[config.mk]
export PLATFORM = ihp-sg13g2
export DESIGN_NAME = serializer_ctrl
export DESIGN_NICKNAME = d
export VERILOG_FILES = /design/src/rtl/jesd_tx_pkg.sv /design/src/rtl/sync_2ff.sv /design/src/rtl/serializer_ctrl.sv
export SDC_FILE = /design/constraint.sdc
export NUM_CORES = 1
export LEC_CHECK = 0
export ABC_CLOCK_PERIOD_IN_PS = 1900
export BUFFER_PORTS_ARGS = -buffer_cell sg13g2_buf_2
export CORE_ASPECT_RATIO = 2
export CORE_MARGIN = 20
export CORE_UTILIZATION = 26
export CTS_BUF_LIST = sg13g2_buf_8
export DETAILED_ROUTE_END_ITERATION = 7
export PLACE_DENSITY = 0.44
export SLEW_MARGIN = 30
export SYNTH_ARGS = -nofsm -noshare
export SYNTH_HDL_FRONTEND = slang
export SYNTH_SLANG_ARGS = --single-unit
[constraint.sdc]
create_clock -name bit_clk -period 1.9 [get_ports bit_clk]
set_input_delay 0.38 -clock bit_clk [delete_from_list [all_inputs] [get_ports bit_clk]]
set_output_delay 0.38 -clock bit_clk [all_outputs]
set_load 0.05 [all_outputs]
[src/rtl/jesd_tx_pkg.sv]
// Shared types and K-character codes for the JESD204B transmit link controller.
package jesd_tx_pkg;

  typedef enum logic [1:0] {
    StCgs  = 2'd0,
    StIlas = 2'd1,
    StData = 2'd2
  } link_state_e;

  // RD- / RD+ encodings of the control characters used by the link layer
  localparam logic [9:0] K28p5Neg = 10'b0011111010;
  localparam logic [9:0] K28p5Pos = 10'b1100000101;
  localparam logic [9:0] K28p0Neg = 10'b0011110100;
  localparam logic [9:0] K28p0Pos = 10'b1100001011;
  localparam logic [9:0] K28p3Neg = 10'b0011110011;
  localparam logic [9:0] K28p3Pos = 10'b1100001100;

endpackage

[src/rtl/sync_2ff.sv]
// Two-flop synchronizer for a single asynchronous control bit.
module sync_2ff (
  input  logic clk_i,
  input  logic rst_ni,
  input  logic d_i,
  output logic q_o
);

  logic meta_q;
  logic sync_q;

  always_ff @(posedge clk_i or negedge rst_ni) begin
    if (!rst_ni) begin
      meta_q <= 1'b0;
      sync_q <= 1'b0;
    end else begin
      meta_q <= d_i;
      sync_q <= meta_q;
    end
  end

  assign q_o = sync_q;

endmodule

[src/rtl/serializer_ctrl.sv]
// JESD204B transmit link controller: CGS/ILAS/DATA sequencing, LMFC tracking and
// running-disparity selection of K characters, one 10-bit character every 10 bit_clk cycles.
module serializer_ctrl
  import jesd_tx_pkg::*;
#(
  parameter int unsigned F            = 2,
  parameter int unsigned K            = 16,
  parameter int unsigned ILAS_MF      = 4,
  parameter int unsigned RESYNC_CHARS = 4
) (
  input  logic       bit_clk,
  input  logic       rst_n,
  input  logic       sync_n,
  input  logic [9:0] tx_data,
  output logic       tx_rdy,
  output logic [9:0] char_data,
  output logic       char_strobe,
  output logic [1:0] link_state,
  output logic       lmfc_edge
);

  localparam int unsigned LmfcW = $clog2(F * K);
  localparam int unsigned MfW   = (ILAS_MF > 1) ? $clog2(ILAS_MF) : 1;
  localparam int unsigned RsW   = (RESYNC_CHARS > 1) ? $clog2(RESYNC_CHARS) : 1;

  localparam logic [LmfcW-1:0] LmfcLast = LmfcW'(F * K - 1);
  localparam logic [MfW-1:0]   MfLast   = MfW'(ILAS_MF - 1);
  localparam logic [RsW-1:0]   RsLast   = RsW'(RESYNC_CHARS - 1);

  logic [3:0]       ph_q;
  logic [LmfcW-1:0] lmfc_q, lmfc_d;
  logic [MfW-1:0]   mf_q, mf_d;
  logic [RsW-1:0]   rs_cnt_q, rs_cnt_d;
  link_state_e      state_q, state_d;
  logic [9:0]       char_q, char_d;
  logic             rd_q, rd_d;
  logic             strobe_q;
  logic             edge_q;
  logic             sync_s;
  logic             boundary;
  logic             take_data;
  logic [3:0]       ones_d;

  sync_2ff u_sync (
    .clk_i  (bit_clk),
    .rst_ni (rst_n),
    .d_i    (sync_n),
    .q_o    (sync_s)
  );

  assign boundary = (ph_q == 4'd9);

  // Decision for the character that follows the current boundary
  always_comb begin
    state_d   = state_q;
    mf_d      = mf_q;
    rs_cnt_d  = rs_cnt_q;
    take_data = 1'b0;
    char_d    = char_q;
    lmfc_d    = (lmfc_q == LmfcLast) ? '0 : lmfc_q + LmfcW'(1);

    unique case (state_q)
      StCgs: begin
        if (sync_s && (lmfc_d == '0)) begin
          state_d = StIlas;
          mf_d    = '0;
        end
      end
      StIlas: begin
        if (!sync_s) begin
          state_d = StCgs;
        end else if (lmfc_q == LmfcLast) begin
          if (mf_q == MfLast) begin
            state_d = StData;
          end else begin
            mf_d = mf_q + MfW'(1);
          end
        end
      end
      StData: begin
        if (sync_s) begin
          rs_cnt_d = '0;
        end else if (rs_cnt_q == RsLast) begin
          state_d  = StCgs;
          rs_cnt_d = '0;
        end else begin
          rs_cnt_d = rs_cnt_q + RsW'(1);
        end
      end
      default: state_d = StCgs;
    endcase

    unique case (state_d)
      StIlas: begin
        if (lmfc_d == '0) begin
          char_d = rd_q ? K28p0Pos : K28p0Neg;
        end else if (lmfc_d == LmfcLast) begin
          char_d = rd_q ? K28p3Pos : K28p3Neg;
        end else begin
          take_data = 1'b1;
        end
      end
      StData:  take_data = 1'b1;
      default: char_d = rd_q ? K28p5Pos : K28p5Neg;
    endcase

    if (take_data) begin
      char_d = tx_data;
    end

    ones_d = '0;
    for (int i = 0; i < 10; i++) begin
      ones_d = ones_d + 4'(char_d[i]);
    end
    // Unbalanced characters (including out-of-table data) always flip disparity
    rd_d = rd_q ^ (ones_d != 4'd5);
  end

  always_ff @(posedge bit_clk or negedge rst_n) begin
    if (!rst_n) begin
      ph_q     <= 4'd0;
      lmfc_q   <= '0;
      mf_q     <= '0;
      rs_cnt_q <= '0;
      state_q  <= StCgs;
      char_q   <= K28p5Neg;
      rd_q     <= 1'b1;
      strobe_q <= 1'b0;
      edge_q   <= 1'b0;
    end else begin
      strobe_q <= boundary;
      edge_q   <= boundary && (lmfc_d == '0);
      if (boundary) begin
        ph_q     <= 4'd0;
        lmfc_q   <= lmfc_d;
        mf_q     <= mf_d;
        rs_cnt_q <= rs_cnt_d;
        state_q  <= state_d;
        char_q   <= char_d;
        rd_q     <= rd_d;
      end else begin
        ph_q <= ph_q + 4'd1;
      end
    end
  end

  assign tx_rdy      = boundary && take_data;
  assign char_data   = char_q;
  assign char_strobe = strobe_q;
  assign link_state  = state_q;
  assign lmfc_edge   = edge_q;

endmodule

==> flow_summary.ini, run 1 <==
[run_status]
status = finished clean

[global_routing]
overflow = 0
grt_util_all_layers_pct = 4.67
grt_pass1_vias = 1919
grt_first_pass_wirelength_microns = 12700
antenna_found_initial = 0
grt_max_degree = 9

[floorplan]
io_pins = 28
die_w_microns = 123
taps = 0
initial_core_util_pct = 26.8
die-area_sq_um = 25400
die_y_microns = 206
rows = 43
core_sq_um = 13400

[placed_design]
gp_congestion = 0.485
post-place-ws_ps = -61.7
dp_hpwl_microns = 6680
port_buffers = 27
place_area_sq_um = 4190
dp_cells = 315

[sta]
worst_slew_margin_rel_pct = 90.8
hold_viol = 0
rsz0062_at_grt = true
period_share_pct = 99.5
finalWorstSetupSlack_ps = 10.3
worstMarginPinSlew_ps = 232
setup_viol = 0
period_minus_slack_ps = 1890
fmax_mhz = 529
drv_fanout = 0
finalMaxSlewViolations = 0
skew_ps = 3.99

[final_layout]
insertedDiodeCount = 0
area_growth_pct = 24.7
seq_area_sq_um = 1480
fin_cells = 332
nFillCells = 935
multi_input_area_sq_um = 1940
nets = 340
final_util_pct = 33.4
drive_gt1_share_pct = 17.2
fin_area_sq_um = 4480

[clock_tree]
clock_path_buffers = 2
clkSinkCount = 30
cts_tree = done
clk_pin_slew_ps = 30
numCtsBuffers = 9
cts_max_level = 3
cts-root-buf = buf_8
clk_latency_ps = 170

[routing]
ant_nets = 0
drt-pass1-iter-count = 4
wire_per_inst_microns = 24.7
drt-total-wl_microns = 8180
drc = 0
vias = 1942
vias_per_cell = 5.85
first_iter_violations = 72

[setup_path]
path_buf_inv = 1
critical_path.cell_chain = and4_1, a21o_1, a221oi_1, nor4_2, mux2_1, nor4_2, buf_2, o21ai_1, o21ai_1, nand3_1, mux2_1
start_kind = flip-flop
required_ps = 1950
path_class = flip-flop to flip-flop
arrival_ps = 1940
r2r_slack_ps = 10
cpMaxStageDelayCell = mux2_1
cp_slowest_stage_delay_ps = 210
cp_top_family = simple AND/OR/NAND/NOR gates
crit_fanout = 3
cp-end-kind = flip-flop

[power]
clockPowerShare_pct = 36.9
combPwrFrac_pct = 6.3
report.power.total_mw = 1.50
p_per_area_nw_per_um2 = 336
ir_worst_vdd_v = 0.00397
switchingPower_uw = 249
leakage_nw = 573
p_int_mw = 1.26
p_sw_share_pct = 16.6
sequentialPowerShare_pct = 56.8

[synth]
yosysSeqAreaShare_pct = 40.9
ys_seq_elements = 30
ys_warn_count = 1
ys.flop_type = dfrbpq_1
avgSynthCellArea_sq_um = 14.7
synth_cells = 244
ys_types = 34
synth_area_sq_um = 3600
synth_nets = 257

[run]
max_cap_viol_count = 0

[hold_path]
hold_path.class = flip-flop to flip-flop
through the flow:
stage / hold WS (ps) / setup TNS, ps
4_1_cts: 193 / 0
3_5_place_dp: 186 / -61.7
6_report: 192 / 0
3_3_place_gp: 185 / -66.0
5_1_grt: 198 / -93.9
2_1_floorplan: 184 / 0
cell families (layout without fill, tap and decap cells):
| kind of cell | count (synthesis) | in the layout | synth area share [%] |
|---|---|---|---|
| flops | 30 | 30 | 40.9 |
| compound gates | 68 | 68 | 19.7 |
| xor+xnor | 17 | 17 | 6.86 |
| mux | 5 | 5 | 2.52 |
| simple gates | 96 | 96 | 24.3 |
| buf+inv | 28 | 116 | 5.75 |
per-layer routing:
layer / up-vias / track usage, % / wire [microns]
Metal1: 1052 / - / -
Metal2: 862 / 14.2 / 5160
Metal3: 28 / 5.72 / 2860
Metal4: 0 / 0 / 161
Metal5: - / 0 / 0
flip-flops by register name, indices dropped and copies added, names as in the netlist:
name,flops
rs_cnt_q,2
u_sync.meta_q,1
u_sync.q_o,1
link_state,2
ph_q,4
lmfc_q,5
char_strobe,1
char_data,10
lmfc_edge,1
mf_q,2
rd_q,1
cell usage in the layout (no fill, tap or decap), types with 7 or more instances in the layout:
| master | netlist | layout |
|---|---|---|
| buf_2 | 1 | 32 |
| buf_1 | 8 | 48 |
| xnor2_1 | 15 | 15 |
| nor2_1 | 18 | 18 |
| dfrbpq_1 | 30 | 27 |
| a21o_1 | 8 | 8 |
| o21ai_1 | 25 | 25 |
| a221oi_1 | 8 | 8 |
| inv_1 | 16 | 23 |
| a21oi_1 | 19 | 18 |
| nand2_1 | 26 | 26 |
| nand3_1 | 7 | 7 |
| buf_8 | 1 | 13 |
| a22oi_1 | 7 | 7 |
| and2_1 | 9 | 8 |
what timing repair did:
| action | CTS | global route |
|---|---|---|
| setup endpoints to repair | 1 | 1 |
| pin swaps | 0 | 9 |
| setup buffers | 0 | 1 |
| hold buffers | 0 | 0 |
| resized for setup | 1 | 7 |
cell usage after synthesis (all sizes together), types with 7 or more instances:
library cell | instances | area [sq um]
nor2 | 18 | 131
nand3 | 7 | 63.5
inv | 16 | 87.1
and2 | 9 | 81.6
a21o | 9 | 116
a21oi | 19 | 172
o21ai | 25 | 227
dfrbpq | 30 | 1470
a221oi | 8 | 116
a22oi | 7 | 75.9
buf | 12 | 120
xnor2 | 15 | 218
nand2 | 28 | 210
final timing paths:
| kind | from | to | depth (start not counted) |
|---|---|---|---|
| worst max-delay path | lmfc_q[1]$_DFFE_PN0P_ | rd_q$_DFFE_PN1P_ | 11 |
| worst min-delay path | u_sync.meta_q$_DFF_PN0_ | u_sync.q_o$_DFF_PN0_ | 0 |
| max in group asynchronous | rst_n | char_strobe$_DFF_PN0_ | 3 |
| worst max register to register | lmfc_q[1]$_DFFE_PN0P_ | rd_q$_DFFE_PN1P_ | 11 |
| min in group asynchronous | rst_n | ph_q[0]$_DFF_PN0_ | 1 |
| worst min register to register | u_sync.meta_q$_DFF_PN0_ | u_sync.q_o$_DFF_PN0_ | 0 |
power groups by stage:
stage | Clock [mW] | Sequential (mW) | Combinational [mW]
after global routing | 0.595 | 0.854 | 0.104
after global placement | 0 | 0.861 | 0.0942
after CTS | 0.570 | 0.854 | 0.0951
final | 0.555 | 0.855 | 0.0953
after floorplan | 0 | 0.862 | 0.0404
after detailed placement | 0 | 0.861 | 0.0950
layout make-up:
| type | instances | area share [%] |
|---|---|---|
| sequential | 30 | 32.9 |
| clock buffer | 9 | 4.73 |
| timing repair buffer | 84 | 16.3 |
| inverter | 16 | 1.94 |
| multi-input combinational | 186 | 43.2 |
| clock inverter | 7 | 0.850 |
Power figures use the tool's default switching activity.
==> run 2, diff against run 1 <==
--- a/config.mk
+++ b/config.mk
@@ -12,6 +12,7 @@
 export CORE_UTILIZATION = 26
 export CTS_BUF_LIST = sg13g2_buf_8
 export DETAILED_ROUTE_END_ITERATION = 7
+export MAX_ROUTING_LAYER = Metal4
 export PLACE_DENSITY = 0.44
 export SLEW_MARGIN = 30
 export SYNTH_ARGS = -nofsm -noshare
==> flow_summary.ini, run 2 (same netlist as run 1, synthesis figures left out) <==
[setup_path]
critical_path.cell_chain = and4_1, a21o_1, a221oi_1, nor4_2, mux2_1, nor4_2, buf_2, o21ai_1, o21ai_1, nand3_1, mux2_1
cpMaxStageDelayCell = mux2_1
required_ps = 1950
path_class = flip-flop to flip-flop
cp-end-kind = flip-flop
arrival_ps = 1930
cp_top_family = simple AND/OR/NAND/NOR gates
start_kind = flip-flop
worst-path-stages = 11
rr_worst_depth = 11
crit_fanout = 3
cp_slowest_stage_delay_ps = 210
path_buf_inv = 1

[placed_design]
place_area_sq_um = 4190
dp_hpwl_microns = 6680
gp_congestion = 0.597
port_buffers = 27

[global_routing]
grt_max_degree = 9
overflow = 0
grt_pass1_vias = 1921
metal2_usage_pct = 14.1
grt.metal4_usage_pct = 0
top_usage_layer = Metal2
grt_first_pass_wirelength_microns = 12700
antenna_found_initial = 0
grt_util_all_layers_pct = 6.54
gr-usage-metal3_pct = 5.76

[final_layout]
mostFrequentLayoutCell = buf_1
seq_area_sq_um = 1480
area_growth_pct = 24.7
nFillCells = 935
largest_register_ffs = 10
most-common-layout-cells = 48 x buf_1, 32 x buf_2, 27 x dfrbpq_1, 26 x nand2_1, 25 x o21ai_1
insertedDiodeCount = 0
drive_gt1_share_pct = 17.2
nets = 340
multi_input_area_sq_um = 1940
fin_area_sq_um = 4480
final_util_pct = 33.4

[clock_tree]
cts-root-buf = buf_8
clkSinkCount = 30
clk_latency_ps = 170
cts_tree = done
clk_pin_slew_ps = 30
ctsHoldBuffers = 0
numCtsBuffers = 9
cts_max_level = 3
clock_path_buffers = 2

[sta]
period_minus_slack_ps = 1880
finalMaxSlewViolations = 0
worstMarginPinSlew_ps = 225
hold_viol = 0
fmax_mhz = 531
skew_ps = 3.66
worst_slew_margin_rel_pct = 91.0
period_share_pct = 99.2
setup_viol = 0
rsz0062_at_grt = true
drv_fanout = 0

[power]
clockPowerShare_pct = 36.9
leakage_nw = 573
p_per_area_nw_per_um2 = 335
sequentialPowerShare_pct = 56.8
p_int_mw = 1.26
combPwrFrac_pct = 6.3
switchingPower_uw = 248
ir_worst_vdd_v = 0.00397
p_sw_share_pct = 16.5

[floorplan]
io_pins = 28
die_y_microns = 206
die_w_microns = 123
rows = 43
initial_core_util_pct = 26.8
core_sq_um = 13400
die-area_sq_um = 25400
taps = 0

[routing]
drc = 0
drt-total-wl_microns = 8150
vias = 1969
first_iter_violations = 70
vias_per_cell = 5.93
drt-pass1-iter-count = 4
wire_per_inst_microns = 24.6
ant_nets = 0

[hold_path]
hold_depth = 0
hold_path.class = flip-flop to flip-flop

[run]
max_cap_viol_count = 0

[run_status]
status = finished clean
## run 2: cell counts in the layout (fill, tap and decap cells not counted)
No cell type changed its count.
## run 2: path summary, 6_finish.rpt
| check | end | startpoint | slack (ps) |
|---|---|---|---|
| min in group asynchronous | ph_q[0]$_DFF_PN0_ | rst_n | 460 |
| max reg2reg | rd_q$_DFFE_PN1P_ | lmfc_q[1]$_DFFE_PN0P_ | 20 |
| min | u_sync.q_o$_DFF_PN0_ | u_sync.meta_q$_DFF_PN0_ | 190 |
| min reg2reg | u_sync.q_o$_DFF_PN0_ | u_sync.meta_q$_DFF_PN0_ | 190 |
| max | rd_q$_DFFE_PN1P_ | lmfc_q[1]$_DFFE_PN0P_ | 20 |
| max in group asynchronous | char_strobe$_DFF_PN0_ | rst_n | 1000 |
## run 2: per-layer routing
layer,up-vias,share of wire [%],wire [microns]
Metal1,1054,-,-
Metal2,884,61,4950
Metal3,31,35,2890
Metal4,0,3.8,307
Metal5,-,0,0
## run 2: per-stage QoR
| step | power, mW | setup WS [ps] | hold slack (ps) | instances | setup TNS [ps] |
|---|---|---|---|---|---|
| global placement | 0.955 | -66.0 | 185 | 315 | -66.0 |
| global route | 1.55 | -93.9 | 198 | 332 | -93.9 |
| floorplan | 0.902 | 1.51 | 184 | 244 | 0 |
| CTS | 1.52 | 0.257 | 193 | 331 | 0 |
| finish | 1.50 | 15.8 | 192 | 332 | 0 |
| detailed placement | 0.956 | -61.7 | 186 | 315 | -61.7 |
## run 2: cell type report
cell class,instances,area share [%]
Inverter,16,1.94
Sequential cell,30,32.9
Multi-Input combinational cell,186,43.2
Clock inverter,7,0.850
Timing Repair Buffer,84,16.3
Clock buffer,9,4.73
## run 2: what timing repair did
action	4_1_cts	5_1_grt
endpoints found under the setup margin	1	1
pin swaps	0	9
resized for setup	1	7
setup buffers	0	1
## run 2: power groups by stage
| stage | registers (mW) | clock network [mW] | logic (mW) |
|---|---|---|---|
| finish | 0.855 | 0.554 | 0.0948 |
| global route | 0.854 | 0.595 | 0.104 |
| CTS | 0.854 | 0.570 | 0.0951 |
| detailed placement | 0.861 | 0 | 0.0950 |
| global placement | 0.861 | 0 | 0.0942 |
| floorplan | 0.862 | 0 | 0.0404 |
==> run 3, diff against run 2 <==
--- a/config.mk
+++ b/config.mk
@@ -14,6 +14,7 @@
 export DETAILED_ROUTE_END_ITERATION = 7
 export MAX_ROUTING_LAYER = Metal4
 export PLACE_DENSITY = 0.44
+export SKIP_CTS_REPAIR_TIMING = 1
 export SLEW_MARGIN = 30
 export SYNTH_ARGS = -nofsm -noshare
 export SYNTH_HDL_FRONTEND = slang
==> constraint.sdc (replaced) <==
create_clock -name bit_clk -period 1.9 [get_ports bit_clk]
set_input_delay 0.38 -clock bit_clk [delete_from_list [all_inputs] [get_ports bit_clk]]
set_output_delay 0.38 -clock bit_clk [all_outputs]
set_load 0.005 [all_outputs]
==> flow_summary.ini, run 3 (same netlist as run 1, synthesis figures left out) <==
[floorplan]
core_sq_um = 13400
die-area_sq_um = 25400
initial_core_util_pct = 26.8
io_pins = 28
die_y_microns = 206
taps = 0
die_w_microns = 123
rows = 43

[routing]
ant_nets = 0
wl_metal4_microns = 227
drc = 0
drt-total-wl_microns = 8460
drt-pass1-iter-count = 4
wl_metal2_microns = 5310
wire_per_inst_microns = 24.7
vias = 2011
dr_wl_metal3_microns = 2930
vias_per_cell = 5.88
first_iter_violations = 84

[sta]
fmax_mhz = 530
rsz0062_at_grt = true
setup_tns_ps = 0
worst_slew_margin_rel_pct = 90.7
hold_viol = 0
finalMaxSlewViolations = 0
drv_fanout = 0
period_minus_slack_ps = 1890
worstMarginPinSlew_ps = 233
period_share_pct = 99.2
setup_viol = 0
skew_ps = 3.48

[global_routing]
grt_max_degree = 9
antenna_found_initial = 0
grt_first_pass_wirelength_microns = 13300
grt_pass1_vias = 2010
overflow = 0
grt_util_all_layers_pct = 6.79

[power]
report.power.total_mw = 1.50
p_per_area_nw_per_um2 = 329
leakage_nw = 569
ir_worst_vdd_v = 0.00385

[clock_tree]
clk_latency_ps = 170
cts-root-buf = buf_8
numCtsBuffers = 9
clkSinkCount = 30
clock_path_buffers = 2
cts_max_level = 3
cts_tree = done
clk_pin_slew_ps = 30

[final_layout]
seq_area_sq_um = 1470
nFillCells = 922
nets = 355
most-common-layout-cells = 61 x buf_1, 35 x buf_2, 28 x dfrbpq_1, 25 x nand2_1, 25 x o21ai_1
largest_register_ffs = 10
drive_gt1_share_pct = 17.5
insertedDiodeCount = 0
multi_input_area_sq_um = 1950
fin_area_sq_um = 4560
area_growth_pct = 26.8
mostFrequentLayoutCell = buf_1

[setup_path]
crit_path_end = rd_q$_DFFE_PN1P_
path_class = flip-flop to flip-flop
required_ps = 1950
arrival_ps = 1930
crit_fanout = 7
crit_start = lmfc_q[1]$_DFFE_PN0P_
r2r_slack_ps = 10
start_kind = flip-flop
rr_worst_depth = 13
r2r_start = lmfc_q[1]$_DFFE_PN0P_
cp-end-kind = flip-flop
r2r-end = rd_q$_DFFE_PN1P_

[hold_path]
hold_path.class = flip-flop to flip-flop

[placed_design]
gp_congestion = 0.602
port_buffers = 27
dp_hpwl_microns = 6820
place_area_sq_um = 4290

[run]
max_cap_viol_count = 0

[run_status]
status = finished clean
==> run 3: cell count changes in the layout (fill, tap and decap cells not counted), sizes merged <==
cell | before | now
buf | 93 | 108
inv | 23 | 18
==> run 3: how the worst min path moves through the flow <==
stage	end	from	cells after the start
after floorplan	u_sync.q_o$_DFF_PN0_	u_sync.meta_q$_DFF_PN0_	0
after global placement	u_sync.q_o$_DFF_PN0_	u_sync.meta_q$_DFF_PN0_	0
after detailed placement	u_sync.q_o$_DFF_PN0_	u_sync.meta_q$_DFF_PN0_	0
after CTS	u_sync.q_o$_DFF_PN0_	u_sync.meta_q$_DFF_PN0_	0
after global routing	u_sync.q_o$_DFF_PN0_	u_sync.meta_q$_DFF_PN0_	0
final	u_sync.q_o$_DFF_PN0_	u_sync.meta_q$_DFF_PN0_	0
==> run 3: layer usage <==
metal   track usage (%)  share of wire [%]
Metal5                -                  0
Metal4            0.207                2.7
Metal3             5.61                 35
Metal2             15.0                 63
==> run 3: per-stage QoR <==
stage	std cells	worst slack [ps]	hold WS, ps	util (%)
2_1_floorplan	244	1.84	184	-
3_3_place_gp	329	-38.7	184	31.9
3_5_place_dp	329	-65.7	187	31.9
4_1_cts	340	-12.3	195	33.6
5_1_grt	342	-105	206	34.0
6_report	342	14.5	194	34.0
==> run 3: report_power, final <==
group	internal [mW]	total (mW)	switching [mW]
Combinational	0.0468	0.102	0.0553
Sequential	0.854	0.855	0.000723
Clock	0.350	0.542	0.192
==> run 3: layout make-up <==
cell class	count	area share [%]
repair buffers	99	18.2
inverters	16	1.91
flip-flops and latches	30	32.3
clock inverters	2	0.239
clock buffers	9	4.66
multi-input cells	186	42.7
==> run 3: critical path: stages, from the launching register on <==
cell      delay [ps]
dfrbpq_2         190
and4_2           210
buf_2            100
and2_1           100
nor2b_2          150
buf_1            120
a21o_1            90
a221oi_1         110
buf_8            110
or4_1            200
o21ai_1          100
o21ai_1           80
nand3_1           60
mux2_1           150
